`config.mk`:
```
export PLATFORM = ihp-sg13g2
export DESIGN_NAME = peg_l2_rs_rx
export DESIGN_NICKNAME = d
export VERILOG_FILES = /design/src/rtl/peg_l2_rs_rx_pkg.sv /design/src/rtl/peg_l2_sat_cntr.sv /design/src/rtl/peg_l2_rs_rx.sv
export SDC_FILE = /design/constraint.sdc
export NUM_CORES = 1
export LEC_CHECK = 0
export BUFFER_PORTS_ARGS = -buffer_cell sg13g2_buf_4
export CAP_MARGIN = 20
export CELL_PAD_IN_SITES_DETAIL_PLACEMENT = 1
export CELL_PAD_IN_SITES_GLOBAL_PLACEMENT = 2
export CORE_MARGIN = 20
export CORE_UTILIZATION = 30
export CTS_BUF_LIST = sg13g2_buf_8
export CTS_CLUSTER_SIZE = 6
export DETAILED_ROUTE_END_ITERATION = 8
export PLACE_DENSITY = 0.62
export SLEW_MARGIN = 20
export SYNTH_ARGS = -nofsm -noshare
export SYNTH_HDL_FRONTEND = slang
export SYNTH_SLANG_ARGS = --single-unit
```
`constraint.sdc`:
```
create_clock -name clk -period 1.8 [get_ports clk]
set_input_delay 0 -clock clk [delete_from_list [all_inputs] [get_ports clk]]
set_output_delay 0 -clock clk [all_outputs]
set_load 0.03 [all_outputs]
```
`src/rtl/peg_l2_rs_rx_pkg.sv`:
```
// Shared definitions for the L2 GMII receive reconciliation sublayer.
//   - RS FSM state encodings and the enum used by the FSM
//   - default maximum frame length (preamble/SFD/FCS included)
//   - GMII false-carrier code, reserved for future use
package peg_l2_rs_rx_pkg;

  localparam logic [1:0] L2_RS_IDLE_S = 2'd0;
  localparam logic [1:0] L2_RS_DATA_S = 2'd1;
  localparam logic [1:0] L2_RS_DROP_S = 2'd2;

  localparam int unsigned MAX_FRM_LEN_DEF = 1530;

  localparam logic [7:0] GMII_FALSE_CARRIER = 8'h0E;

  typedef enum logic [1:0] {
    StIdle = L2_RS_IDLE_S,
    StData = L2_RS_DATA_S,
    StDrop = L2_RS_DROP_S
  } rs_state_e;

endpackage

```
`src/rtl/peg_l2_sat_cntr.sv`:
```
// Saturating up-counter with synchronous clear.
//   clk, rst_n : clock, asynchronous active-low reset
//   inc        : add one (holds at all-ones)
//   clr        : synchronous clear, wins over inc
//   count      : current value
module peg_l2_sat_cntr #(
  parameter int unsigned W = 16
) (
  input  logic         clk,
  input  logic         rst_n,
  input  logic         inc,
  input  logic         clr,
  output logic [W-1:0] count
);

  logic [W-1:0] count_q;

  always_ff @(posedge clk or negedge rst_n) begin
    if (!rst_n) begin
      count_q <= '0;
    end else if (clr) begin
      count_q <= '0;
    end else if (inc && (count_q != {W{1'b1}})) begin
      count_q <= count_q + W'(1);
    end
  end

  assign count = count_q;

endmodule

```
`src/rtl/peg_l2_rs_rx.sv`:
```
// GMII receive reconciliation sublayer (1G, 8-bit).
// Turns gmii_rx_dv/er/rxd into the rs_rx_* beat stream for the MAC RX parser.
// A one-byte hold register provides lookahead so eop lands on the last byte;
// every byte takes a fixed 3 clk from pins to outputs.
//   clk, rst_n                 : clock, asynchronous active-low reset
//   config_l2_rs_rx_en         : accept new frames (sampled at frame start)
//   config_l2_rs_rx_cntr_clr   : clear both statistics counters
//   gmii_rx_dv/er, gmii_rxd    : GMII receive pins
//   rs_rx_valid/sop/eop/data   : registered one-clk beat per byte
//   rs_rx_ready                : downstream ready; a refused beat is lost
//   rs_rx_error                : frame errored, meaningful with eop
//   l2_rs_rx_fsm_state         : IDLE=0, DATA=1, DROP=2
//   l2_rs_rx_frm_cntr/err_cntr : saturating frame / errored-frame counts
module peg_l2_rs_rx
  import peg_l2_rs_rx_pkg::*;
#(
  parameter int unsigned PKT_DATA_W  = 8,
  parameter int unsigned MAX_FRM_LEN = MAX_FRM_LEN_DEF,
  parameter int unsigned LEN_CNTR_W  = 12,
  parameter int unsigned CNTR_W      = 16
) (
  input  logic                  clk,
  input  logic                  rst_n,
  input  logic                  config_l2_rs_rx_en,
  input  logic                  config_l2_rs_rx_cntr_clr,
  input  logic                  gmii_rx_dv,
  input  logic                  gmii_rx_er,
  input  logic [7:0]            gmii_rxd,
  output logic                  rs_rx_valid,
  output logic                  rs_rx_sop,
  output logic                  rs_rx_eop,
  output logic [PKT_DATA_W-1:0] rs_rx_data,
  input  logic                  rs_rx_ready,
  output logic                  rs_rx_error,
  output logic [1:0]            l2_rs_rx_fsm_state,
  output logic [CNTR_W-1:0]     l2_rs_rx_frm_cntr,
  output logic [CNTR_W-1:0]     l2_rs_rx_err_cntr
);

  logic                  s0_dv, s0_er;
  logic [PKT_DATA_W-1:0] s0_d;
  rs_state_e             state_q;
  logic                  hold_vld_q, hold_sop_q;
  logic [PKT_DATA_W-1:0] hold_d_q;
  logic [LEN_CNTR_W-1:0] len_q;
  logic                  err_f_q, ovf_f_q;
  logic                  valid_q, sop_q, eop_q, error_q;
  logic [PKT_DATA_W-1:0] data_q;

  logic beat_lost, at_max, emit, emit_eop, emit_err;

  // Emission decode, shared by the output registers and the counters.
  always_comb begin
    beat_lost = valid_q & ~rs_rx_ready;
    at_max    = (len_q == LEN_CNTR_W'(MAX_FRM_LEN));
    emit      = 1'b0;
    emit_eop  = 1'b0;
    emit_err  = 1'b0;
    if (state_q == StData && hold_vld_q) begin
      emit = 1'b1;
      if (!s0_dv) begin
        emit_eop = 1'b1;
        // A beat refused on this very edge still taints the frame.
        emit_err = err_f_q | ovf_f_q | beat_lost;
      end else if (at_max) begin
        // Next byte would exceed the limit: close the frame as errored.
        emit_eop = 1'b1;
        emit_err = 1'b1;
      end
    end
  end

  always_ff @(posedge clk or negedge rst_n) begin
    if (!rst_n) begin
      s0_dv      <= 1'b0;
      s0_er      <= 1'b0;
      s0_d       <= '0;
      state_q    <= StIdle;
      hold_vld_q <= 1'b0;
      hold_sop_q <= 1'b0;
      hold_d_q   <= '0;
      len_q      <= '0;
      err_f_q    <= 1'b0;
      ovf_f_q    <= 1'b0;
      valid_q    <= 1'b0;
      sop_q      <= 1'b0;
      eop_q      <= 1'b0;
      error_q    <= 1'b0;
      data_q     <= '0;
    end else begin
      s0_dv   <= gmii_rx_dv;
      s0_er   <= gmii_rx_er;
      s0_d    <= gmii_rxd;
      valid_q <= emit;
      sop_q   <= emit & hold_sop_q;
      eop_q   <= emit_eop;
      error_q <= emit_err;
      data_q  <= emit ? hold_d_q : '0;
      unique case (state_q)
        StIdle: begin
          hold_vld_q <= 1'b0;
          if (s0_dv) begin
            if (config_l2_rs_rx_en) begin
              hold_vld_q <= 1'b1;
              hold_sop_q <= 1'b1;
              hold_d_q   <= s0_d;
              len_q      <= LEN_CNTR_W'(1);
              err_f_q    <= 1'b0;
              ovf_f_q    <= 1'b0;
              state_q    <= StData;
            end else begin
              state_q <= StDrop;
            end
          end
        end
        StData: begin
          if (!s0_dv || at_max) begin
            hold_vld_q <= 1'b0;
            hold_sop_q <= 1'b0;
            state_q    <= s0_dv ? StDrop : StIdle;
          end else begin
            hold_d_q   <= s0_d;
            hold_sop_q <= 1'b0;
            len_q      <= len_q + LEN_CNTR_W'(1);
            err_f_q    <= err_f_q | s0_er;
            ovf_f_q    <= ovf_f_q | beat_lost;
          end
        end
        StDrop: begin
          if (!s0_dv) state_q <= StIdle;
        end
        default: state_q <= StIdle;
      endcase
    end
  end

  assign rs_rx_valid        = valid_q;
  assign rs_rx_sop          = sop_q;
  assign rs_rx_eop          = eop_q;
  assign rs_rx_data         = data_q;
  assign rs_rx_error        = error_q;
  assign l2_rs_rx_fsm_state = state_q;

  peg_l2_sat_cntr #(.W(CNTR_W)) u_frm_cntr (
    .clk   (clk),
    .rst_n (rst_n),
    .inc   (emit_eop),
    .clr   (config_l2_rs_rx_cntr_clr),
    .count (l2_rs_rx_frm_cntr)
  );

  peg_l2_sat_cntr #(.W(CNTR_W)) u_err_cntr (
    .clk   (clk),
    .rst_n (rst_n),
    .inc   (emit_eop & emit_err),
    .clr   (config_l2_rs_rx_cntr_clr),
    .count (l2_rs_rx_err_cntr)
  );

endmodule
```
==> results.toml, run 1 <==
[worst_hold_path]
hold_depth = 2
holdPathEnd = "s0_d[7]$_DFF_PN0_"
min_path_type = "in -> reg"
worstHoldStart = "gmii_rxd[7]"

[placed_design]
hpwl_um = 10100
place_area_sq_um = 7820
io_buffers = 60
dp_slack_ns = 0.262
gp_congestion = 0.501
place_inst = 442

[detailed_routing]
ant_nets = 0
drc_errors = 0
vias_per_cell = 6.00
dr.pass1.iters = 4
post_drt_wl_per_cell_um = 28.0
vias = 2840
drt_iter0_drc = 105
wirelength_um = 13200

[flow_run]
drv_cap = 0

[floorplan]
io-pin-count = 61
core_area_sq_um = 22300
num_tap_cells = 0
start_util_pct = 30.9
die_w_um = 191
num_rows = 39
dieArea_sq_um = 36600
fp.dieH_um = 191

[setup_path]
critPathMaxFanout = 7
path_cells = "nor2b_1 > nand2_1 > buf_1 > buf_1 > buf_1 > nor4_1 > mux2_1"
critical_path.most_common_cell = "buf_1"
crit_required_ns = 1.91
path_delay_family = "simple AND/OR/NAND/NOR gates"
endpoint_kind = "flop"
slowest_delay_ns = 0.23
cp-start-kind = "flop"
crit_slowest_cell = "dfrbpq_1"
regToRegSetupSlack_ns = 0.28
r2r_cells = 7
critPathBufInv = 3
criticalPathCategory = "reg -> reg"
crit_arrival_ns = 1.63
r2r-start = "l2_rs_rx_fsm_state[0]$_DFFE_PN0P_"
worstReg2RegEnd = "u_frm_cntr.count[3]$_DFFE_PN0P_"

[timing]
worst_slew_pin_slew_ns = 0.318
maxSlewHeadroom_pct = 87.3
final-setup-viol-count = 0
fin_crit_ns = 1.52
setup_tns_ns = 0
max_freq_mhz = 658
fin_ws_ns = 0.281
rsz0062_at_grt = "no"
drv_fanout = 1
timing.final.crit_share_pct = 84.4
clock_skew_ns = 0.00399
slew_violations = 0
hold_viol = 0

[layout]
fin_nets = 490
syn2layout_area_growth_pct = 22.8
final_util_pct = 37.9
final_cell_count_no_fill = 473
drive_gt1_share_pct = 19.5
stdcell_area_sq_um = 8450
fillCellCount = 1517
diodes = 0

[pwr]
clockPowerShare_pct = 28.4
power.leakage_uw = 0.881
p_sw_share_pct = 16.1
comb_power_share_pct = 6.7
power.density_nw_per_um2 = 478
switching_power_uw = 649
seq_power_share_pct = 64.8
power.internal_uw = 3390
ir_drop_v = 0.00670

[synth]
synth.area.top_cells = "dfrbpq_1 57%, mux2_1 8.4%, nor2_1 5.2%, nor2b_1 2.8%, nand4_1 2.2%"
syn-cell-area_sq_um = 6880
syn_inst = 361
ys_ff_latch = 80
yosys-top-cells-count = "80 x dfrbpq_1, 49 x nor2_1, 32 x mux2_1, 25 x inv_1, 21 x nor2b_1"
seq_area_frac_synth_pct = 57.0
yosys_warnings = 1
synth.distinct_cells = 31
yosysTopAreaCell = "dfrbpq_1"
yosys_most_used_dff = "dfrbpq_1"
synth_nets = 376
synth_most_common_cell = "dfrbpq_1"
synth_area_per_cell_sq_um = 19.0
synth_top_area_share_pct = 57.0

[clock_network]
numCtsBuffers = 17
clockRootBuffer = "buf_8"
clkTransAtPathRegs_ns = 0.03
cts_tree = "built"
cts.repair.resized = 0
clock-sinks = 80
cts.htree.levels = 4
clk_latency_ns = 0.23
cts_buffer_depth = 2

[global_route]
grt_pass1_wl_um = 21100
overflow = 0
grt_max_degree = 17
grt_usage_pct = 5.12
grt_antenna_before_repair = 0
grt_pass1_vias = 3221

[outcome]
violations = "fanout limit"
outcome = "complete, but fails checks"
[metal layers]
metal	routed length (um)	track usage (%)	share of wire, %	up-vias
Metal4	63	0	0.48	0
Metal1	-	-	-	1540
Metal2	6970	12.2	53	1288
Metal3	6210	8.64	47	12
Metal5	0	0	0	-
[worst max-delay path by stage]
stage                                                 start                                to  slack, ns  cells past startpoint
after floorplan           l2_rs_rx_fsm_state[0]$_DFFE_PN0P_   u_err_cntr.count[6]$_DFFE_PN0P_       0.49                      6
after CTS                 l2_rs_rx_fsm_state[0]$_DFFE_PN0P_   u_frm_cntr.count[3]$_DFFE_PN0P_       0.26                      7
final                     l2_rs_rx_fsm_state[0]$_DFFE_PN0P_   u_frm_cntr.count[3]$_DFFE_PN0P_       0.28                      7
after global placement                 len_q[0]$_DFFE_PN0P_  u_err_cntr.count[11]$_DFFE_PN0P_       0.32                      6
after global routing      l2_rs_rx_fsm_state[0]$_DFFE_PN0P_   u_err_cntr.count[6]$_DFFE_PN0P_       0.12                      6
after detailed placement  l2_rs_rx_fsm_state[0]$_DFFE_PN0P_   u_frm_cntr.count[3]$_DFFE_PN0P_       0.26                      7
[layout by cell type, fill, tap and decap left out, types with 2 or more instances in the layout]
master and count:
and2_1 10, and4_1 6, nor4_1 14, buf_2 2, a21oi_2 3, and3_1 2
nand4_1 14, or3_2 2, nand3_1 11, nor4_2 4, or3_1 2, buf_4 60
nand2_1 19, nand3b_1 3, a21oi_1 12, a221oi_1 2, dfrbpq_1 80, nor2_1 49
nor2b_1 21, mux2_1 32, buf_8 17, buf_1 32, xnor2_1 4, nor3_1 10
dlygate4sd3_1 14, nand2b_1 3, xor2_1 5, o21ai_1 9, inv_1 25, nor2_2 3
[worst register-to-register path, stage by stage (launching register included)]
cell      delay [ns]
dfrbpq_1        0.23
nor2b_1         0.18
nand2_1         0.11
buf_1           0.15
buf_1           0.17
buf_1           0.17
nor4_1          0.20
mux2_1          0.19
[registers in the layout, summed over array words and instances (netlist names), 2 cells and up]
signal	count
rs_rx_data	8
u_err_cntr.count	16
s0_d	8
l2_rs_rx_fsm_state	2
len_q	12
u_frm_cntr.count	16
hold_d_q	8
[timing repair]
| action | in CTS | in global routing |
|---|---|---|
| endpoints found under the setup margin | 0 | 0 |
| hold buffers | 14 | 0 |
| setup buffers | 0 | 0 |
| endpoints found under the hold margin | 16 | 0 |
[through the flow]
| step | hold WS, ns | power, uW |
|---|---|---|
| finish | 0.241 | 4040 |
| global route | 0.214 | 4180 |
| CTS | 0.218 | 4090 |
| detailed placement | 0.0922 | 2900 |
| global placement | 0.0921 | 2900 |
| floorplan | 0.0322 | 2790 |
[layout make-up]
class	instances	area, sq um	area share [%]
inverter	25	136	1.61
multi-input combinational	243	2640	31.3
clock buffer	17	401	4.75
timing repair buffer	108	1350	16.0
sequential	80	3920	46.4
[kinds of logic (layout without fill, tap and decap cells)]
kind of cell	Yosys count	count (layout)	share of synthesized area (%)
compound gates	27	27	4.01
mux	32	32	8.44
buf+inv	38	150	4.62
xor+xnor	9	9	1.90
flops	80	80	57.0
simple gates	175	175	24.0
[power by group through the flow]
stage	clock network [uW]	logic, uW	registers [uW]
4_1_cts	1190	280	2620
3_3_place_gp	0	257	2640
6_report	1150	272	2620
3_5_place_dp	0	260	2640
5_1_grt	1240	305	2630
2_1_floorplan	0	148	2640
No activity file was read; power rests on OpenSTA's default activity.
==> inputs of run 2 (changes only) <==
- clock period: 1.8 -> 1.6 ns (I/O delays scaled with it)
==> results.toml, run 2 (synthesis results as in run 1) <==
[outcome]
outcome = "complete, but fails checks"
violations = "fanout limit"

[setup_path]
cp-start-kind = "flop"
r2r-start = "l2_rs_rx_fsm_state[0]$_DFFE_PN0P_"
critical_path.most_common_cell = "buf_1"
r2r_cells = 6
endpoint_kind = "flop"
crit_slowest_cell = "nor4_1"
path_delay_family = "simple AND/OR/NAND/NOR gates"
crit_required_ns = 1.71
crit_arrival_ns = 1.56
slowest_delay_ns = 0.27
path_cells = "nor2b_1 > nand2_1 > buf_1 > buf_1 > nor4_1 > mux2_1"
regToRegSetupSlack_ns = 0.15
critPathMaxFanout = 8
worstReg2RegEnd = "u_frm_cntr.count[5]$_DFFE_PN0P_"
criticalPathCategory = "reg -> reg"
critPathBufInv = 2

[layout]
syn2layout_area_growth_pct = 23.0
fillCellCount = 1508
multi_input_area_sq_um = 2640
diodes = 0
fin_nets = 494
drive_gt1_share_pct = 19.3
stdcell_area_sq_um = 8460
final_cell_mix = "80 x dfrbpq_1, 60 x buf_4, 49 x nor2_1, 38 x buf_1, 32 x mux2_1"
regArea_sq_um = 3920
layout_commonest_cell = "dfrbpq_1"

[timing]
maxSlewHeadroom_pct = 87.9
max_freq_mhz = 689
timing.final.crit_share_pct = 90.7
rsz0062_at_grt = "yes"
slew_violations = 0
clock_skew_ns = 0.00446
fin_crit_ns = 1.45
hold_slack_ns = 0.00252
hold_viol = 0
worst_slew_pin_slew_ns = 0.303
drv_fanout = 1
final-setup-viol-count = 0

[global_route]
grt_pass1_vias = 3170
grt_pass1_wl_um = 21000
overflow = 0
grt_usage_pct = 5.01
grt_antenna_before_repair = 0
grt_max_degree = 17

[detailed_routing]
ant_nets = 0
vias_per_cell = 5.90
post_drt_wl_per_cell_um = 27.7
vias = 2813
drt_iter0_drc = 94
drc_errors = 0
dr.pass1.iters = 4
wirelength_um = 13200

[clock_network]
clock-sinks = 80
cts.repair.resized = 0
clk_latency_ns = 0.23
numCtsBuffers = 17
clockRootBuffer = "buf_8"
cts_buffer_depth = 2
cts_tree = "built"
cts.htree.levels = 4
clkTransAtPathRegs_ns = 0.03

[pwr]
power.total_uw = 4530
power.density_nw_per_um2 = 535
ir_drop_v = 0.00656
power.leakage_uw = 0.878

[floorplan]
start_util_pct = 30.9
fp.dieH_um = 191
dieArea_sq_um = 36600
num_tap_cells = 0
die_w_um = 191
io-pin-count = 61
core_area_sq_um = 22300
num_rows = 39

[worst_hold_path]
worstHoldStart = "config_l2_rs_rx_en"
min_path_type = "in -> reg"
holdPathEnd = "hold_sop_q$_DFFE_PN0P_"
hold_depth = 3

[placed_design]
place_area_sq_um = 7840
io_buffers = 60
gp_congestion = 0.502
hpwl_um = 10100

[flow_run]
drv_cap = 0
==> run 2: tightest hold or removal path, cell delays in order <==
cell and delay, ns:
buf_4 0.06, nand3b_1 0.06, a21oi_1 0.06
==> run 2: how the worst max path moves through the flow <==
stage / startpoint / to / slack [ns] / cells past startpoint
after CTS: s0_dv$_DFF_PN0_ / u_frm_cntr.count[2]$_DFFE_PN0P_ / 0.08 / 6
after global placement: l2_rs_rx_fsm_state[0]$_DFFE_PN0P_ / u_frm_cntr.count[5]$_DFFE_PN0P_ / 0.14 / 6
final: l2_rs_rx_fsm_state[0]$_DFFE_PN0P_ / u_frm_cntr.count[5]$_DFFE_PN0P_ / 0.15 / 6
after floorplan: l2_rs_rx_fsm_state[0]$_DFFE_PN0P_ / u_err_cntr.count[6]$_DFFE_PN0P_ / 0.29 / 6
after detailed placement: s0_dv$_DFF_PN0_ / u_frm_cntr.count[2]$_DFFE_PN0P_ / 0.1 / 6
after global routing: l2_rs_rx_fsm_state[0]$_DFFE_PN0P_ / u_frm_cntr.count[5]$_DFFE_PN0P_ / -0.006 / 6
==> run 2: cell type report <==
type | count | share of cell area (%)
Sequential cell | 80 | 46.3
Multi-Input combinational cell | 243 | 31.2
Timing Repair Buffer | 112 | 16.1
Clock buffer | 17 | 4.74
Inverter | 25 | 1.61
==> run 2: what timing repair did <==
item                       4_1_cts  5_1_grt
setup endpoints to repair        0        2
hold buffers                    11        1
setup buffers                    0        2
hold endpoints to repair        11        2
==> run 2: per-stage QoR <==
step	setup TNS, ns	setup WS, ns	utilization [%]	instances
floorplan	0	0.286	-	361
global placement	0	0.135	35.2	446
detailed placement	0	0.0955	35.2	446
CTS	0	0.0799	37.8	474
global route	-0.00567	-0.00567	37.9	477
finish	0	0.150	37.9	477
==> run 2: report_power, final <==
part	switching (uW)	internal, uW
Clock	503	772
Sequential	58.8	2890
Combinational	156	148
Total	717	3810
==> run 2: metal layers <==
| metal | GRT usage (%) | routed length [um] | vias to the layer above |
|---|---|---|---|
| Metal5 | 0 | 0 | - |
| Metal2 | 12.1 | 7080 | 1252 |
| Metal4 | 0 | 22 | 0 |
| Metal1 | - | - | 1548 |
| Metal3 | 8.31 | 6100 | 13 |
==> inputs of run 3 (changes only) <==
- PLACE_DENSITY: 0.62 -> 0.63
- SYNTH_HIERARCHICAL: not set -> 1
==> results.toml, run 3 <==
[worst_hold_path]
hold_depth = 3
holdPathEnd = "ovf_f_q$_DFFE_PN0P_"
worstHoldStart = "rs_rx_ready"
min_path_type = "in -> reg"

[detailed_routing]
vias_per_cell = 5.75
ant_nets = 0
top_layer = "Metal4"
vias = 3278
metal4WireLength_um = 107
routed-wl-metal3_um = 6370
drc_errors = 0
drt_iter0_drc = 89
post_drt_wl_per_cell_um = 25.4
dr.pass1.iters = 4
wirelength_metal2_um = 8010
wirelength_um = 14500

[pwr]
power.leakage_uw = 0.783
power.total_uw = 4530
ir_drop_v = 0.00681
power.density_nw_per_um2 = 506

[synth]
synth_area_per_cell_sq_um = 17.5
yosys_most_used_dff = "dfrbpq_1"
synth_top_area_share_pct = 58.5
synth.area.top_cells = "dfrbpq_1 58%, a21oi_1 4.7%, nor3_1 4.1%, nand4_1 3.9%, nor2_1 3.8%"
syn-cell-area_sq_um = 6700
yosys_warnings = 5
synth.distinct_cells = 26
synth_most_common_cell = "dfrbpq_1"
seq_area_frac_synth_pct = 58.5
ys_ff_latch = 80
yosys-top-cells-count = "80 x dfrbpq_1, 35 x a21oi_1, 35 x nor2_1, 31 x inv_1, 30 x nor3_1"
yosysTopAreaCell = "dfrbpq_1"
synth_nets = 398
syn_inst = 383

[timing]
maxSlewHeadroom_pct = 84.5
drv_fanout = 1
hold_viol = 0
max_freq_mhz = 636
slew_violations = 0
clock_skew_ns = 0.00943
worst_slew_pin_slew_ns = 0.389
rsz0062_at_grt = "yes"
hold_slack_ns = 0.0572
timing.final.crit_share_pct = 98.3
fin_crit_ns = 1.57
final-setup-viol-count = 0

[setup_path]
regToRegSetupSlack_ns = 0.03
r2r_cells = 9
endpoint_kind = "flop"
worstReg2RegEnd = "u_err_cntr/count[13]$_DFFE_PN0P_"
crit_required_ns = 1.72
r2r-start = "len_q[3]$_DFFE_PN0P_"
critPathMaxFanout = 4
cp-start-kind = "flop"
crit_arrival_ns = 1.69
criticalPathCategory = "reg -> reg"

[global_route]
grt_antenna_before_repair = 0
overflow = 0
grt_pass1_vias = 3492
grt_usage_pct = 5.49
grt_pass1_wl_um = 22400
grt_max_degree = 17

[floorplan]
die_w_um = 189
fp.dieH_um = 189
core_area_sq_um = 21400
io-pin-count = 61
num_tap_cells = 0
num_rows = 38
dieArea_sq_um = 35900
start_util_pct = 31.3

[layout]
final_cell_mix = "81 x buf_1, 78 x dfrbpq_1, 63 x buf_4, 46 x inv_1, 34 x nor2_1"
diodes = 0
fin_nets = 572
syn2layout_area_growth_pct = 33.6
layout_commonest_cell = "buf_1"
drive_gt1_share_pct = 19.3
fillCellCount = 1497

[flow_run]
drv_cap = 0

[clock_network]
cts.htree.levels = 4
cts_buffer_depth = 2
cts_tree = "built"
clock-sinks = 80
numCtsBuffers = 17
clk_latency_ns = 0.24
clkTransAtPathRegs_ns = 0.03
clockRootBuffer = "buf_8"

[outcome]
violations = "fanout limit"
outcome = "complete, but fails checks"

[placed_design]
gp_congestion = 0.499
io_buffers = 60
hpwl_um = 10700
## run 3: routing by layer
layer,vias to the layer above,track usage [%]
Metal2,1493,13.7
Metal3,25,8.82
Metal1,1760,-
Metal5,-,0
Metal4,0,0
## run 3: area by class of cell
class	count	area, sq um	share of cell area, %
clock inverter	15	81.6	0.912
multi-input combinational	259	2570	28.7
timing repair buffer	168	1810	20.3
inverter	31	169	1.88
sequential	80	3920	43.8
clock buffer	17	401	4.48
## run 3: repair_timing
| item | 4_1_cts | 5_1_grt |
|---|---|---|
| hold buffers | 13 | 0 |
| gates resized for setup | 5 | 14 |
| setup buffers | 13 | 22 |
| pin swaps | 8 | 16 |
| setup endpoints to repair | 7 | 41 |
| endpoints found under the hold margin | 18 | 0 |
## run 3: where the power goes
group | internal (uW) | switching (uW)
Combinational | 117 | 141
Clock | 801 | 568
Sequential | 2850 | 52.2
Total | 3770 | 761
## run 3: critical path, stage by stage, from the launching register on
cell	delay (ns)
dfrbpq_2	0.18
nand4_1	0.17
nor2_2	0.12
nand2_2	0.06
a221oi_1	0.20
nand3_1	0.12
buf_4	0.11
nor4_2	0.16
and3_1	0.19
mux2_1	0.16
## run 3: worst max-delay path by stage
stage | slack, ns | to | startpoint | depth (start not counted)
finish | 0.03 | u_err_cntr/count[13]$_DFFE_PN0P_ | len_q[3]$_DFFE_PN0P_ | 9
global route | -0.11 | u_err_cntr/count[15]$_DFFE_PN0P_ | len_q[3]$_DFFE_PN0P_ | 10
CTS | -0.04 | u_err_cntr/count[13]$_DFFE_PN0P_ | len_q[3]$_DFFE_PN0P_ | 9
detailed placement | -0.09 | u_err_cntr/count[13]$_DFFE_PN0P_ | len_q[10]$_DFFE_PN0P_ | 8
global placement | 0.007 | u_err_cntr/count[13]$_DFFE_PN0P_ | len_q[10]$_DFFE_PN0P_ | 8
floorplan | -0.28 | u_err_cntr/count[13]$_DFFE_PN0P_ | len_q[3]$_DFFE_PN0P_ | 8
## run 3: cell families after synthesis
logic type      Yosys count  synth area share, %
xor+xnor                  8                 1.73
compound gates           59                 8.25
buf+inv                  44                 4.28
mux                       4                 1.08
flops                    80                 58.5
simple gates            188                 26.2
## run 3: through the flow
step | setup slack [ns] | instance area (sq um) | utilization, % | instances | TNS, ns
floorplan | -0.279 | 6720 | - | 383 | -1.82
global placement | 0.00711 | 7940 | 37.0 | 492 | 0
detailed placement | -0.0901 | 7940 | 37.0 | 492 | -0.255
CTS | -0.0360 | 8750 | 40.8 | 549 | -0.0517
global route | -0.106 | 8950 | 41.8 | 570 | -0.838
finish | 0.0270 | 8950 | 41.8 | 570 | 0
